===== config.mk =====
export PLATFORM = ihp-sg13g2
export DESIGN_NAME = pipe_hazard_ctrl_flat
export DESIGN_NICKNAME = d
export VERILOG_FILES = /design/src/rtl/pipe_hazard_ctrl_pkg.sv /design/src/rtl/pipe_hazard_ctrl_if.sv /design/src/rtl/pipe_hazard_ctrl_md.sv /design/src/rtl/pipe_hazard_ctrl.sv /design/src/flat_wrapper.sv
export SDC_FILE = /design/constraint.sdc
export NUM_CORES = 1
export LEC_CHECK = 0
export ABC_AREA = 1
export ABC_CLOCK_PERIOD_IN_PS = 2300
export BUFFER_PORTS_ARGS = -buffer_cell sg13g2_buf_1
export CAP_MARGIN = 20
export CORE_AREA = 18 18 81 84
export CTS_BUF_LIST = sg13g2_buf_8
export DETAILED_ROUTE_END_ITERATION = 8
export DIE_AREA = 0 0 99 102
export SYNTH_ARGS = -nofsm -noshare
export SYNTH_HDL_FRONTEND = slang
export SYNTH_SLANG_ARGS = --single-unit

===== constraint.sdc =====
create_clock -name clk -period 2.3 [get_ports clk]
set_clock_uncertainty 0.1 [all_clocks]
set_input_delay 0.46 -clock clk [delete_from_list [all_inputs] [get_ports clk]]
set_output_delay 0.46 -clock clk [all_outputs]
set_load 0.01 [all_outputs]

===== src/rtl/pipe_hazard_ctrl_pkg.sv =====
// Shared CPU definitions for the pipeline control slice: PC source selects,
// Tuse encoding, exception vector and HI/LO unit latencies.
package cpu_defs;

    localparam logic [1:0]  TUSE_NONE   = 2'd3;
    localparam logic [31:0] EXC_HANDLER = 32'h0000_4180;
    localparam int unsigned MULT_CYCLES = 5;
    localparam int unsigned DIV_CYCLES  = 10;

    typedef enum logic [1:0] {
        PC_SEL_NPC = 2'd0,
        PC_SEL_EXC = 2'd1,
        PC_SEL_EPC = 2'd2
    } pc_sel_e;

    typedef enum logic {
        MD_IDLE,
        MD_BUSY
    } md_state_e;

endpackage


===== src/rtl/pipe_hazard_ctrl_if.sv =====
// Hazard-controller bundle: pipeline hazard/exception inputs and the
// resulting stall/flush controls. The CPU datapath is master, controller is slave.
interface pipe_hazard_ctrl_if;

    logic [4:0] id_rs;
    logic [4:0] id_rt;
    logic [1:0] id_tuse_rs;
    logic [1:0] id_tuse_rt;
    logic       id_is_md;
    logic [4:0] ex_wa;
    logic [1:0] ex_tnew;
    logic [4:0] mem_wa;
    logic [1:0] mem_tnew;
    logic       ex_md_start;
    logic       ex_md_div;
    logic       exc_req;
    logic       mem_eret;

    logic       pc_en;
    logic       ifid_en;
    logic       ifid_clr;
    logic       idex_clr;
    logic       exme_clr;
    logic       mewb_clr;
    logic [1:0] pc_sel;
    logic       md_busy;

    modport master (
        output id_rs, id_rt, id_tuse_rs, id_tuse_rt, id_is_md,
               ex_wa, ex_tnew, mem_wa, mem_tnew,
               ex_md_start, ex_md_div, exc_req, mem_eret,
        input  pc_en, ifid_en, ifid_clr, idex_clr, exme_clr, mewb_clr,
               pc_sel, md_busy
    );

    modport slave (
        input  id_rs, id_rt, id_tuse_rs, id_tuse_rt, id_is_md,
               ex_wa, ex_tnew, mem_wa, mem_tnew,
               ex_md_start, ex_md_div, exc_req, mem_eret,
        output pc_en, ifid_en, ifid_clr, idex_clr, exme_clr, mewb_clr,
               pc_sel, md_busy
    );

endinterface


===== src/rtl/pipe_hazard_ctrl_md.sv =====
// HI/LO unit busy tracker: IDLE/BUSY FSM with a countdown loaded when a
// mult/div issues from EX.
module md_busy_ctr
    import cpu_defs::*;
#(
    parameter int unsigned MULT_CYCLES = cpu_defs::MULT_CYCLES,
    parameter int unsigned DIV_CYCLES  = cpu_defs::DIV_CYCLES,
    parameter int unsigned CNT_W       = 4
) (
    input  logic clk,
    input  logic reset,
    input  logic md_go,
    input  logic md_div,
    output logic busy
);

    localparam logic [CNT_W-1:0] MULT_LOAD = CNT_W'(MULT_CYCLES - 1);
    localparam logic [CNT_W-1:0] DIV_LOAD  = CNT_W'(DIV_CYCLES - 1);

    md_state_e        state, state_next;
    logic [CNT_W-1:0] md_cnt, cnt_next;

    always_ff @(posedge clk or posedge reset) begin
        if (reset) begin
            state  <= MD_IDLE;
            md_cnt <= '0;
        end else begin
            state  <= state_next;
            md_cnt <= cnt_next;
        end
    end

    // The go cycle is busy cycle 1, so the register only needs N-1 BUSY cycles;
    // leave BUSY on the edge where the count reaches zero.
    always_comb begin
        state_next = state;
        cnt_next   = md_cnt;
        if (md_go) begin
            cnt_next   = md_div ? DIV_LOAD : MULT_LOAD;
            state_next = (cnt_next == '0) ? MD_IDLE : MD_BUSY;
        end else if (state == MD_BUSY) begin
            cnt_next = md_cnt - 1'b1;
            if (cnt_next == '0) begin
                state_next = MD_IDLE;
            end
        end
    end

    assign busy = (state == MD_BUSY) | md_go;

endmodule


===== src/rtl/pipe_hazard_ctrl.sv =====
// Central stall/flush sequencer for the five-stage pipeline: Tuse/Tnew
// register hazards, HI/LO busy interlock and CP0 exception/eret redirect.
module pipe_hazard_ctrl
    import cpu_defs::*;
#(
    parameter int unsigned MULT_CYCLES = cpu_defs::MULT_CYCLES,
    parameter int unsigned DIV_CYCLES  = cpu_defs::DIV_CYCLES,
    parameter int unsigned CNT_W       = 4
) (
    input  logic               clk,
    input  logic               reset,
    pipe_hazard_ctrl_if.slave  bus
);

    logic md_go;
    logic md_busy;
    logic hz_rs, hz_rt, hz_md, stall;
    pc_sel_e pc_sel;

    // An op whose EX cycle is being flushed never starts the unit.
    assign md_go = bus.ex_md_start & ~bus.exc_req & ~bus.mem_eret;

    md_busy_ctr #(
        .MULT_CYCLES(MULT_CYCLES),
        .DIV_CYCLES (DIV_CYCLES),
        .CNT_W      (CNT_W)
    ) u_md (
        .clk   (clk),
        .reset (reset),
        .md_go (md_go),
        .md_div(bus.ex_md_div),
        .busy  (md_busy)
    );

    assign hz_rs = (bus.id_rs != 5'd0) &&
                   (((bus.id_rs == bus.ex_wa)  && (bus.id_tuse_rs < bus.ex_tnew)) ||
                    ((bus.id_rs == bus.mem_wa) && (bus.id_tuse_rs < bus.mem_tnew)));
    assign hz_rt = (bus.id_rt != 5'd0) &&
                   (((bus.id_rt == bus.ex_wa)  && (bus.id_tuse_rt < bus.ex_tnew)) ||
                    ((bus.id_rt == bus.mem_wa) && (bus.id_tuse_rt < bus.mem_tnew)));
    assign hz_md = bus.id_is_md & md_busy;
    assign stall = hz_rs | hz_rt | hz_md;

    always_comb begin
        bus.pc_en    = 1'b1;
        bus.ifid_en  = 1'b1;
        bus.ifid_clr = 1'b0;
        bus.idex_clr = 1'b0;
        bus.exme_clr = 1'b0;
        bus.mewb_clr = 1'b0;
        pc_sel       = PC_SEL_NPC;
        if (bus.exc_req) begin
            pc_sel       = PC_SEL_EXC;
            bus.ifid_clr = 1'b1;
            bus.idex_clr = 1'b1;
            bus.exme_clr = 1'b1;
            bus.mewb_clr = 1'b1;
        end else if (bus.mem_eret) begin
            pc_sel       = PC_SEL_EPC;
            bus.ifid_clr = 1'b1;
            bus.idex_clr = 1'b1;
            bus.exme_clr = 1'b1;
        end else if (stall) begin
            bus.pc_en    = 1'b0;
            bus.ifid_en  = 1'b0;
            bus.idex_clr = 1'b1;
        end
    end

    assign bus.pc_sel  = pc_sel;
    assign bus.md_busy = md_busy;

endmodule


===== src/flat_wrapper.sv =====
// flat-port wrapper written by rule: the top's interface ports become plain ports
module pipe_hazard_ctrl_flat import cpu_defs::*;
#(
    parameter int unsigned MULT_CYCLES = cpu_defs::MULT_CYCLES,
    parameter int unsigned DIV_CYCLES  = cpu_defs::DIV_CYCLES,
    parameter int unsigned CNT_W       = 4
)
  (clk, reset, bus_id_rs, bus_id_rt, bus_id_tuse_rs, bus_id_tuse_rt, bus_id_is_md, bus_ex_wa, bus_ex_tnew, bus_mem_wa, bus_mem_tnew, bus_ex_md_start, bus_ex_md_div, bus_exc_req, bus_mem_eret, bus_pc_en, bus_ifid_en, bus_ifid_clr, bus_idex_clr, bus_exme_clr, bus_mewb_clr, bus_pc_sel, bus_md_busy);
  pipe_hazard_ctrl_if bus_i ();
  input  logic clk;
  input  logic reset;
  input wire logic [$bits(bus_i.id_rs)-1:0] bus_id_rs;
  input wire logic [$bits(bus_i.id_rt)-1:0] bus_id_rt;
  input wire logic [$bits(bus_i.id_tuse_rs)-1:0] bus_id_tuse_rs;
  input wire logic [$bits(bus_i.id_tuse_rt)-1:0] bus_id_tuse_rt;
  input wire logic [$bits(bus_i.id_is_md)-1:0] bus_id_is_md;
  input wire logic [$bits(bus_i.ex_wa)-1:0] bus_ex_wa;
  input wire logic [$bits(bus_i.ex_tnew)-1:0] bus_ex_tnew;
  input wire logic [$bits(bus_i.mem_wa)-1:0] bus_mem_wa;
  input wire logic [$bits(bus_i.mem_tnew)-1:0] bus_mem_tnew;
  input wire logic [$bits(bus_i.ex_md_start)-1:0] bus_ex_md_start;
  input wire logic [$bits(bus_i.ex_md_div)-1:0] bus_ex_md_div;
  input wire logic [$bits(bus_i.exc_req)-1:0] bus_exc_req;
  input wire logic [$bits(bus_i.mem_eret)-1:0] bus_mem_eret;
  output wire logic [$bits(bus_i.pc_en)-1:0] bus_pc_en;
  output wire logic [$bits(bus_i.ifid_en)-1:0] bus_ifid_en;
  output wire logic [$bits(bus_i.ifid_clr)-1:0] bus_ifid_clr;
  output wire logic [$bits(bus_i.idex_clr)-1:0] bus_idex_clr;
  output wire logic [$bits(bus_i.exme_clr)-1:0] bus_exme_clr;
  output wire logic [$bits(bus_i.mewb_clr)-1:0] bus_mewb_clr;
  output wire logic [$bits(bus_i.pc_sel)-1:0] bus_pc_sel;
  output wire logic [$bits(bus_i.md_busy)-1:0] bus_md_busy;
  assign bus_i.id_rs = bus_id_rs;
  assign bus_i.id_rt = bus_id_rt;
  assign bus_i.id_tuse_rs = bus_id_tuse_rs;
  assign bus_i.id_tuse_rt = bus_id_tuse_rt;
  assign bus_i.id_is_md = bus_id_is_md;
  assign bus_i.ex_wa = bus_ex_wa;
  assign bus_i.ex_tnew = bus_ex_tnew;
  assign bus_i.mem_wa = bus_mem_wa;
  assign bus_i.mem_tnew = bus_mem_tnew;
  assign bus_i.ex_md_start = bus_ex_md_start;
  assign bus_i.ex_md_div = bus_ex_md_div;
  assign bus_i.exc_req = bus_exc_req;
  assign bus_i.mem_eret = bus_mem_eret;
  assign bus_pc_en = bus_i.pc_en;
  assign bus_ifid_en = bus_i.ifid_en;
  assign bus_ifid_clr = bus_i.ifid_clr;
  assign bus_idex_clr = bus_i.idex_clr;
  assign bus_exme_clr = bus_i.exme_clr;
  assign bus_mewb_clr = bus_i.mewb_clr;
  assign bus_pc_sel = bus_i.pc_sel;
  assign bus_md_busy = bus_i.md_busy;
  pipe_hazard_ctrl #(.MULT_CYCLES(MULT_CYCLES), .DIV_CYCLES(DIV_CYCLES), .CNT_W(CNT_W)) u_core (.clk(clk), .reset(reset), .bus(bus_i));
endmodule

After elaboration in Yosys (flattened, before gate mapping)
Cells that the tools add are included.

word-level totals
  memories = 0
  input port bits = 35
  register bits = 5
  logic and storage cells = 50
  output and inout port bits = 9
  latch bits = 0
  memory bits (read-only) = 0
  bits in writable memories = 0

operators by class
  multipliers = 0
  div/mod/pow operators = 0
  equality and inequality tests = 4
  add/subtract/negate cells = 1
  mux-type cells = 18
  reduce and logical (&&, ||, !) cells = 13
  magnitude comparators = 4
  bitwise logic cells = 8
  shift-type cells = 0

operators by type and width
  cell                                                                number
  5-bit == test                                                       4
  1-bit 2-to-1 mux                                                    13
  4-bit 2-to-1 mux                                                    3
  5-bit nonzero test                                                  2
  4-bit zero test                                                     2
  2-bit < comparator                                                  4
  1-bit logical AND                                                   6
  2-bit 2-to-1 mux                                                    2
  4-bit by 1-bit subtractor with 4-bit output, second input constant  1
  1-bit AND                                                           3
  1-bit OR                                                            3
  1-bit logical OR                                                    2
  1-bit inverter                                                      2
  2-bit nonzero test                                                  1

Depth between registers and ports, before layout
Gate-level depths: netlist of the first run.

  word-level depth = 9
  gate-level depth with buffers = 11
  gate-level depth less buffers = 10

By module
A second synthesis of the first run with hierarchy kept.

unflattened totals
  cell total of the unflattened synthesis = 141
  area, all modules = 1417.0 µm²

modules (own cells, without submodules)
  module            area each (µm²)  times used  seq. area each (µm²)  cells each
  pipe_hazard_ctrl  894.5            1           0.0                   100
  md_busy_ctr       522.5            1           244.9                 41

Worst setup path before layout of the first run
Ideal clock, no wire load.

  path kind = in2out
  start point = in bus_id_tuse_rt[1]
  end point = out bus_pc_en
  data required time = 1.740 ns
  data arrival time = 1.055 ns
  buffers on the path = 1
  stages on the path = 11
  path slack = 0.685 ns
  path through = inv_1 -> nor2_1 -> nor2_1 -> nand2_1 -> nor2_1 -> nand2_1 -> nand2_1 -> nand2_1 -> nand3_1 -> nand2_1 -> buf_1

between the ends
  word-level cells in the longest chain between the ends = 9
  elaborated cells on any way between the ends = 11
  those cells by class = 2 x order compare; 3 x mux; 2 x bitwise; 4 x reduce/logical

ends and longest elaborated chain
  element                                       line                                            text
  start: declaration                            flat_wrapper.sv:15                              input wire logic [$bits(bus_i.id_tuse_rt)-1:0] bus_id_tuse_rt;
  2-bit < comparator, on equally long branches  pipe_hazard_ctrl.sv:39, pipe_hazard_ctrl.sv:40
  1-bit logical AND, on equally long branches   pipe_hazard_ctrl.sv:39, pipe_hazard_ctrl.sv:40
  1-bit logical OR (*)                          pipe_hazard_ctrl.sv:39                          (((bus.id_rt == bus.ex_wa) && (bus.id_tuse_rt < bus.ex_tnew)) ||
  1-bit logical AND (*)                         pipe_hazard_ctrl.sv:38                          assign hz_rt = (bus.id_rt != 5'd0) &&
  1-bit OR (*) (2 in series)                    pipe_hazard_ctrl.sv:42                          assign stall = hz_rs | hz_rt | hz_md;
  1-bit 2-to-1 mux (*) (3 in series)            n/a
  end: declaration                              flat_wrapper.sv:25                              output wire logic [$bits(bus_i.pc_en)-1:0] bus_pc_en;

Mark *: on every way between the ends. The rest lies on a longest branch, timed or not.

Worst setup path in the final report of the first run
  start point = in bus_id_rs[3]
  end point = out bus_pc_en

between the ends
  word-level cells in the longest chain between the ends = 9
  elaborated cells on any way between the ends = 12
  those cells by class = 2 x eq/ne; 3 x mux; 2 x bitwise; 5 x reduce/logical

ends and longest elaborated chain
  element                                      line                                            text
  start: declaration                           flat_wrapper.sv:12                              input wire logic [$bits(bus_i.id_rs)-1:0] bus_id_rs;
  5-bit == test, on equally long branches      pipe_hazard_ctrl.sv:36, pipe_hazard_ctrl.sv:37
  1-bit logical AND, on equally long branches  pipe_hazard_ctrl.sv:36, pipe_hazard_ctrl.sv:37
  1-bit logical OR                             pipe_hazard_ctrl.sv:36                          (((bus.id_rs == bus.ex_wa) && (bus.id_tuse_rs < bus.ex_tnew)) ||
  1-bit logical AND (*)                        pipe_hazard_ctrl.sv:35                          assign hz_rs = (bus.id_rs != 5'd0) &&
  1-bit OR (*) (2 in series)                   pipe_hazard_ctrl.sv:42
  1-bit 2-to-1 mux (*)                         pipe_hazard_ctrl.sv:63                          end else if (stall) begin
  1-bit 2-to-1 mux (*)                         pipe_hazard_ctrl.sv:58                          end else if (bus.mem_eret) begin
  1-bit 2-to-1 mux (*)                         pipe_hazard_ctrl.sv:52                          if (bus.exc_req) begin

Marked as above.

==> reports/results.tsv, run 1 <==
stage	metric	value	unit
cts	clockBufferDepth	2	
power_and_ir_drop	vdd_ir_drop_max	0.799	mV
routing	dr_total_vias	879	
die	die_area	0.0101	mm^2
synth	syn_inst	132	
setup_path	worst_r2r_endpoint	u_core.u_md.state	
timing	finalHoldViolCount	0	
die	die_w	99	um
cts	htree_levels	1	
timing	hold_ws	0.209	ns
timing	rsz0062_at_grt	no	
cts	clk_latency	0.12	ns
synth	synth_nets	167	
cts	postCtsSetupBuffers	0	
setup_path	worstSetupPathType	in -> out	
cts	ctsHoldBuffers	0	
timing	min_period	1.75	ns
grt	grt_pass1_wl	5.09	mm
power_and_ir_drop	p_per_area	295	mW/mm^2
synth	ys_seq_area_share	18.4	%
placement	place_congestion	0.562	
power_and_ir_drop	p_comb_share	33.4	%
final_layout	final_nets	211	
power_and_ir_drop	clkPwrFrac	25.3	%
routing	wl_metal2	1.82	mm
worst_hold_path	holdCritPathClass	reg -> reg	
cts	cts_buffers	3	
routing	ant_nets	0	
timing	finalSetupTns	0	ns
synth	ys_warn_count	1	
grt	grt_usage	4.56	%
routing	wl_per_cell	18.7	um
timing	slew_viol_final	0	
timing	slew_headroom	93.7	%
power_and_ir_drop	netSwitchingPower	0.150	mW
power_and_ir_drop	power.internal	0.346	mW
final_layout	fillers	270	
die	tap_cells	0	
synth	yosysMostFrequentCell	nand2_1	
final_layout	post-route-util	42.1	%
setup_path	crit_end	bus_pc_en	
synth	synth_top_flop_cell	dfrbpq_1	
placement	hpwl	3.00	mm
routing	metal4WireLength	114	um
routing	drc	0	
routing	drt_wl_total	3.27	mm
cts	clk_pin_slew	0.02	ns
power_and_ir_drop	power_leakage	151	nW
final_layout	drive_gt1_share	6.29	%
setup_path	cp_max_fo	4	
synth	synth-seq-cells	5	
final_layout	fin_cells	175	
cts	cts-root-buf	buf_8	
power_and_ir_drop	switching_share	30.3	%
timing	setup_viol	0	
status	run_status	finished, final reports clean	
power_and_ir_drop	finalPower	0.497	mW
die	io_pins	44	
die	start_util	33.1	%
routing	drt_iter0_markers	61	
setup_path	startpoint_type	input port	
worst_hold_path	hold_start	u_core.u_md.md_cnt[2]	
setup_path	end_kind	primary output	
placement	portBuffers	43	
grt	gr-total-overflow	0	
placement	dp.cells	171	
die	num_rows	17	
synth	yosysTopAreaCell	nand2_1	
final_layout	antenna_cells	0	
setup_path	crit_required	1.74	ns
setup_path	worst_r2r_path_depth	5	
setup_path	reg2reg_slack	1.40	ns
routing	metal3_length	1.33	mm
synth	synth.distinct_cells	21	
power_and_ir_drop	pwr-share-seq	41.4	%
cts	post_cts_resized	0	
final_layout	register_area	245	um^2
setup_path	cp-startpoint	bus_id_rs[3]	
setup_path	worstPathArrival	1.19	ns
synth	netlist_top_cells_count	nand2_1 (35), nor2_1 (18), inv_1 (17), xnor2_1 (11), nor2b_1 (8)	
synth	post_synth.cell_area_avg	10.1	um^2
timing	min_period_over_period	76.1	%
grt	grt_pass1_vias	859	
cts	cts_tree	done	
job	drv_cap	0	
grt	grt_max_degree	6	
die	coreArea	0.00401	mm^2
synth	synth_area	0.00133	mm^2
routing	vias_per_cell	5.02	
cts	clock_sinks	5	
timing	drv_fanout	0	
grt	antenna_found_initial	0	
setup_path	r2r_start	u_core.u_md.md_cnt[1]	
timing	timing.fmax	572	MHz
routing	first_pass_iters	4	
synth	ys_top_cells_by_area	nand2_1 (19%), dfrbpq_1 (18%), xnor2_1 (12%)	
final_layout	multi_input_comb_area	936	um^2
timing	tightest_slew	0.158	ns
final_layout	area_delta_synth_final	27.0	%
synth	yosys.area.top_type_share	19.1	%
die	die_h	102	um
placed cells by master, fill, tap and decap left out, drive strengths merged:
cell type / instances
nor3: 5
o21ai: 5
xnor2: 11
dfrbpq: 5
buf: 46
nor2: 20
and3: 1
nand2: 37
xor2: 3
nand3: 5
nor2b: 8
a22oi: 2
nor4: 1
inv: 21
nand2b: 1
a21oi: 4
final cells by class:
type,count,area share [%]
Clock inverter,1,0.323
Multi-Input combinational cell,103,55.5
Inverter,20,6.99
Timing Repair Buffer,43,18.5
Clock buffer,3,4.19
Sequential cell,5,14.5
through the flow:
stage	worst slack, ns	area (um^2)
finish	0.551	1690
global route	0.432	1690
CTS	0.537	1690
detailed placement	0.540	1610
global placement	0.548	1610
floorplan	0.685	1330
routing by layer:
| metal | up-vias | track usage, % | part of all wire, % |
|---|---|---|---|
| Metal3 | 24 | 6.35 | 41 |
| Metal5 | - | 0 | 0 |
| Metal4 | 0 | 0 | 3.5 |
| Metal1 | 493 | - | - |
| Metal2 | 362 | 12.5 | 56 |
state kept, by name, indices dropped and copies added (netlist names):
name	flops
u_core.u_md.md_cnt	4
u_core.u_md.state	1
power by group through the flow:
| stage | sequential [mW] | combinational, mW | clock (mW) |
|---|---|---|---|
| 5_1_grt | 0.210 | 0.187 | 0.132 |
| 2_1_floorplan | 0.197 | 0.116 | 0 |
| 3_3_place_gp | 0.204 | 0.158 | 0 |
| 3_5_place_dp | 0.207 | 0.165 | 0 |
| 6_report | 0.206 | 0.166 | 0.126 |
| 4_1_cts | 0.206 | 0.165 | 0.127 |
critical path, stage by stage:
cell and delay, ns:
buf_1 0.10, xnor2_1 0.11, nand2_1 0.06, nor2_1 0.10, nand2_1 0.07, nand2_1 0.04
nand2_1 0.06, nand3_1 0.05, nand2_1 0.06, buf_1 0.10
worst min-delay path by stage:
stage	to	cells past startpoint	slack, ns
after floorplan	u_core.u_md.md_cnt[3]	2	0.18
after CTS	u_core.u_md.md_cnt[2]	2	0.21
after global routing	u_core.u_md.md_cnt[2]	2	0.23
final	u_core.u_md.md_cnt[2]	2	0.21
after detailed placement	u_core.u_md.md_cnt[2]	2	0.21
after global placement	u_core.u_md.md_cnt[3]	2	0.21
cells by family (layout without fill, tap and decap cells):
logic type,after synthesis,in the layout,synth area share (%)
and+or+nand+nor,78,78,47.0
AOI/OAI and AO/OA,11,11,8.19
xor gates and xnor gates,14,14,15.3
buffers and inverters,24,67,11.1
DFF,5,5,18.4
No activity file was read; power rests on OpenSTA's default activity.
==> inputs of run 2 (changes only) <==
ABC_CLOCK_PERIOD_IN_PS = 1700   (was 2300)
clock period = 1.7 ns   (was 2.3 ns; I/O delays follow)
==> run 2 against run 1 <==
  * Count of clock-buffer cells in the layout stayed put
  * Sequential share of layout area did not move
  * Final area stayed put
  * Largest cell class unchanged
  * Critical endpoint unchanged
  * Critical path depth stayed put
==> reports/results.tsv, run 2 (synthesized netlist as in run 1, its figures left out) <==
stage	metric	value	unit
timing	drv_fanout	0	
setup_path	worst_r2r_path_depth	5	
die	num_rows	17	
final_layout	top_register	u_core.u_md.md_cnt	
placement	dpl-instance-area	0.00161	mm^2
routing	drc	0	
cts	clk_latency	0.12	ns
setup_path	end_kind	primary output	
timing	slew_headroom	94.3	%
timing	finalSetupTns	0	ns
timing	min_period	1.50	ns
timing	rsz0062_at_grt	no	
final_layout	area_delta_synth_final	27.0	%
setup_path	cp_max_fo	4	
power_and_ir_drop	power_leakage	150	nW
cts	cts_tree	done	
final_layout	final_nets	211	
final_layout	stdcell_area	0.00169	mm^2
placement	place_congestion	0.562	
cts	clk_pin_slew	0.02	ns
die	die_area	0.0101	mm^2
die	die_h	102	um
setup_path	worst_r2r_endpoint	u_core.u_md.state	
cts	clockBufferDepth	2	
final_layout	biggestRegsByFlops	u_core.u_md.md_cnt (4), u_core.u_md.state (1)	
final_layout	layout_commonest_cell	buf_1	
timing	finalHoldViolCount	0	
routing	first_pass_iters	4	
setup_path	cp-startpoint	bus_id_rs[3]	
power_and_ir_drop	p_per_area	399	mW/mm^2
final_layout	largest_reg_flops	4	
power_and_ir_drop	vdd_ir_drop_max	0.868	mV
grt	grt_usage	4.58	%
die	die_w	99	um
setup_path	crit_end	bus_pc_en	
placement	post-place-ws	0.180	ns
timing	min_period_over_period	88.5	%
worst_hold_path	holdCritPathClass	reg -> reg	
grt	grt_max_degree	6	
setup_path	reg2reg_slack	0.81	ns
cts	clock_sinks	5	
status	run_status	finished, final reports clean	
setup_path	startpoint_type	input port	
routing	drt_wl_total	3.29	mm
routing	ant_nets	0	
cts	post_cts_resized	0	
die	coreArea	0.00401	mm^2
job	drv_cap	0	
routing	drt_iter0_markers	55	
cts	cts-root-buf	buf_8	
routing	dr_total_vias	861	
timing	slew_viol_final	0	
timing	tightest_slew	0.144	ns
grt	antenna_found_initial	0	
final_layout	fillers	271	
timing	timing.fmax	665	MHz
cts	cts_buffers	3	
routing	vias_per_cell	4.92	
die	start_util	33.1	%
timing	hold_ws	0.224	ns
routing	wl_per_cell	18.8	um
timing	setup_viol	0	
cts	postCtsSetupBuffers	0	
placement	portBuffers	43	
cts	htree_levels	1	
setup_path	r2r_start	u_core.u_md.md_cnt[1]	
die	tap_cells	0	
setup_path	worstPathArrival	1.06	ns
cts	ctsHoldBuffers	0	
final_layout	drive_gt1_share	6.29	%
final_layout	post-route-util	42.1	%
grt	grt_pass1_vias	904	
final_layout	antenna_cells	0	
die	io_pins	44	
final_layout	layout_common_cells	buf_1 (43), nand2_1 (35), inv_1 (18), nor2_1 (18), xnor2_1 (11)	
placement	hpwl	3.03	mm
timing	setup_ws	0.195	ns
grt	grt_pass1_wl	5.18	mm
setup_path	crit_required	1.26	ns
setup_path	worstSetupPathType	in -> out	
grt	gr-total-overflow	0	
run 2: cell counts in the layout (fill, tap and decap cells not counted):
No cell type changed its count.
run 2: per-layer routing:
| metal | wire, um | vias to the layer above | track usage (%) |
|---|---|---|---|
| Metal5 | 5 | - | 0 |
| Metal4 | 92 | 2 | 0 |
| Metal1 | - | 490 | - |
| Metal3 | 1360 | 19 | 6.65 |
| Metal2 | 1830 | 350 | 12.2 |
run 2: critical path, stage by stage:
cell and delay, ns:
buf_1 0.11, xnor2_1 0.11, nand2_1 0.06, nor2_1 0.08, nand2_1 0.07, nand2_1 0.04
nand2_1 0.06, nand3_1 0.05, nand2_1 0.06, buf_1 0.10
run 2: how the worst min path moves through the flow:
stage	from	end	slack [ns]	depth (start not counted)
final	u_core.u_md.md_cnt[2]	u_core.u_md.md_cnt[2]	0.22	2
after detailed placement	u_core.u_md.md_cnt[3]	u_core.u_md.md_cnt[3]	0.22	2
after floorplan	u_core.u_md.md_cnt[3]	u_core.u_md.md_cnt[3]	0.18	2
after CTS	u_core.u_md.md_cnt[2]	u_core.u_md.md_cnt[2]	0.23	2
after global placement	u_core.u_md.md_cnt[3]	u_core.u_md.md_cnt[3]	0.21	2
after global routing	u_core.u_md.md_cnt[0]	u_core.u_md.md_cnt[0]	0.25	2
run 2: cell type report:
class                           count  area (um^2)  area share, %
Sequential cell                     5          245           14.5
Clock buffer                        3         70.8           4.19
Inverter                           20          118           6.99
Multi-Input combinational cell    103          936           55.5
Clock inverter                      1         5.44          0.323
Timing Repair Buffer               43          312           18.5
run 2: report_power, final:
group / total (mW) / switching (mW) / internal (mW)
combinational: 0.224 / 0.128 / 0.0953
sequential: 0.279 / 0.0368 / 0.242
clock: 0.171 / 0.0398 / 0.131
run 2: stage by stage:
stage	total power [mW]	cells
5_1_grt	0.720	175
2_1_floorplan	0.424	132
3_5_place_dp	0.504	171
6_report	0.674	175
4_1_cts	0.676	175
3_3_place_gp	0.491	171
==> inputs of run 3 (changes only) <==
BUFFER_PORTS_ARGS = -buffer_cell sg13g2_buf_2   (was -buffer_cell sg13g2_buf_1)
==> run 3 against run 2 <==
  * Final area increased by 4.6%
  * Via count up 0.58%
  * Sequential power hardly changed
  * Clock power barely moved
  * Global-route usage rose by 0.44 points
  * First-iteration DRC count increased by 11%
  * Die area unchanged
  * Utilization up 1.9 points
  * Non-clock buffer count is the same
  * Highest routed layer is now Metal4
==> reports/results.tsv, run 3 (synthesized netlist as in run 1, its figures left out) <==
stage	metric	value	unit
status	run_status	finished, final reports clean	
placement	dp.cells	171	
timing	finalSetupTns	0	ns
final_layout	register_area	245	um^2
grt	gr-total-overflow	0	
grt	use_metal3	7.54	%
cts	clockBufferDepth	2	
routing	wl_per_cell	20.4	um
die	start_util	33.1	%
setup_path	startpoint_type	input port	
timing	setup_viol	0	
power_and_ir_drop	vdd_ir_drop_max	0.801	mV
power_and_ir_drop	power_leakage	146	nW
setup_path	end_kind	primary output	
setup_path	crit_slowest_cell	buf_2	
cts	htree_levels	1	
setup_path	cp_max_fo	3	
final_layout	antenna_cells	0	
setup_path	crit_required	1.26	ns
die	num_rows	17	
timing	min_period_over_period	88.7	%
setup_path	worstSetupPathType	in -> out	
placement	place_congestion	0.567	
final_layout	multi_input_comb_area	936	um^2
grt	grt_usage	5.02	%
setup_path	critPathMaxStageDelay	0.09	ns
power_and_ir_drop	p_per_area	390	mW/mm^2
worst_hold_path	holdCritPathClass	reg -> reg	
die	io_pins	44	
grt	grtUsagemetal4	0	%
final_layout	final_nets	211	
grt	grt_pass1_vias	926	
die	tap_cells	0	
cts	cts_tree	done	
setup_path	worstPathArrival	1.07	ns
cts	cts_buffers	3	
timing	min_period	1.51	ns
cts	post_cts_resized	0	
timing	finalHoldViolCount	0	
placement	dpl-instance-area	0.00169	mm^2
final_layout	layout_common_cells	buf_2 (43), nand2_1 (35), inv_1 (18), nor2_1 (18), xnor2_1 (11)	
timing	rsz0062_at_grt	no	
timing	drv_fanout	0	
final_layout	top_register	u_core.u_md.md_cnt	
grt	grt_max_degree	6	
setup_path	cpMostUsedCell	nand2_1	
timing	timing.fmax	663	MHz
final_layout	drive_gt1_share	30.9	%
final_layout	area_delta_synth_final	32.9	%
routing	ant_nets	0	
grt	grt_pass1_wl	5.46	mm
final_layout	stdcell_area	0.00177	mm^2
routing	first_pass_iters	4	
final_layout	largest_reg_flops	4	
cts	ctsHoldBuffers	0	
die	die_h	102	um
timing	tightest_slew	0.153	ns
routing	drc	0	
final_layout	fin_cells	175	
placement	hpwl	3.20	mm
cts	postCtsSetupBuffers	0	
grt	top_usage_layer	Metal2	
cts	clk_latency	0.12	ns
routing	drt_iter0_markers	61	
cts	clk_pin_slew	0.02	ns
die	die_area	0.0101	mm^2
routing	dr_total_vias	866	
routing	drt_wl_total	3.58	mm
placement	portBuffers	43	
final_layout	fillers	278	
grt	use_metal2	13.1	%
final_layout	biggestRegsByFlops	u_core.u_md.md_cnt (4), u_core.u_md.state (1)	
setup_path	worstPathCellList	buf_2, inv_1, nand2_1, nand2_1, nand2_1, nor2_1, nand2_1, nand2_1, nand2_1, nand3_1, nand2_1, buf_2	
die	coreArea	0.00401	mm^2
grt	antenna_found_initial	0	
timing	slew_headroom	93.9	%
cts	clock_sinks	5	
job	drv_cap	0	
timing	slew_viol_final	0	
routing	vias_per_cell	4.95	
die	die_w	99	um
final_layout	layout_commonest_cell	buf_2	
cts	cts-root-buf	buf_8	
run 3: cell types whose count changed in the layout (fill, tap and decap cells not counted):
cell,delta
buf_1,-43
buf_2,+43
run 3: final timing paths:
path	startpoint	to	slack, ns	cells after the start
max in group asynchronous	reset	u_core.u_md.md_cnt[2]	1.05	2
max	bus_id_tuse_rs[1]	bus_pc_en	0.19	12
min reg2reg	u_core.u_md.md_cnt[3]	u_core.u_md.md_cnt[3]	0.21	2
min in group asynchronous	reset	u_core.u_md.state	0.43	2
min	u_core.u_md.md_cnt[3]	u_core.u_md.md_cnt[3]	0.21	2
max reg2reg	u_core.u_md.md_cnt[1]	u_core.u_md.state	0.82	4
run 3: critical path, delay by kind of cell:
family	cells	cell delay, ns
buf+inv	3	0.20
simple gates	9	0.52
run 3: layout make-up:
cell class / count / share of cell area (%)
clock buffers: 3 / 4.01
clock inverters: 1 / 0.308
inverters: 20 / 6.68
multi-input cells: 103 / 53.0
flip-flops and latches: 5 / 13.9
repair buffers: 43 / 22.1
run 3: power breakdown:
group / switching (mW) / total (mW) / internal, mW
Clock: 0.0402 / 0.171 / 0.131
Sequential: 0.0341 / 0.276 / 0.242
Combinational: 0.133 / 0.241 / 0.108
Total: 0.207 / 0.689 / 0.481
run 3: stage by stage:
step / setup WS (ns) / hold WS, ns / power (mW) / util, %
3_5_place_dp: 0.192 / 0.205 / 0.518 / 42.1
2_1_floorplan: 0.325 / 0.184 / 0.424 / -
4_1_cts: 0.188 / 0.211 / 0.691 / 44.0
5_1_grt: 0.0827 / 0.241 / 0.738 / 44.0
6_report: 0.192 / 0.209 / 0.689 / 44.0
3_3_place_gp: 0.216 / 0.204 / 0.505 / 42.1
run 3: per-layer routing:
layer	vias to the layer above	wire, um
Metal1	491	-
Metal2	365	2140
Metal3	10	1410
Metal4	0	24
Metal5	-	0
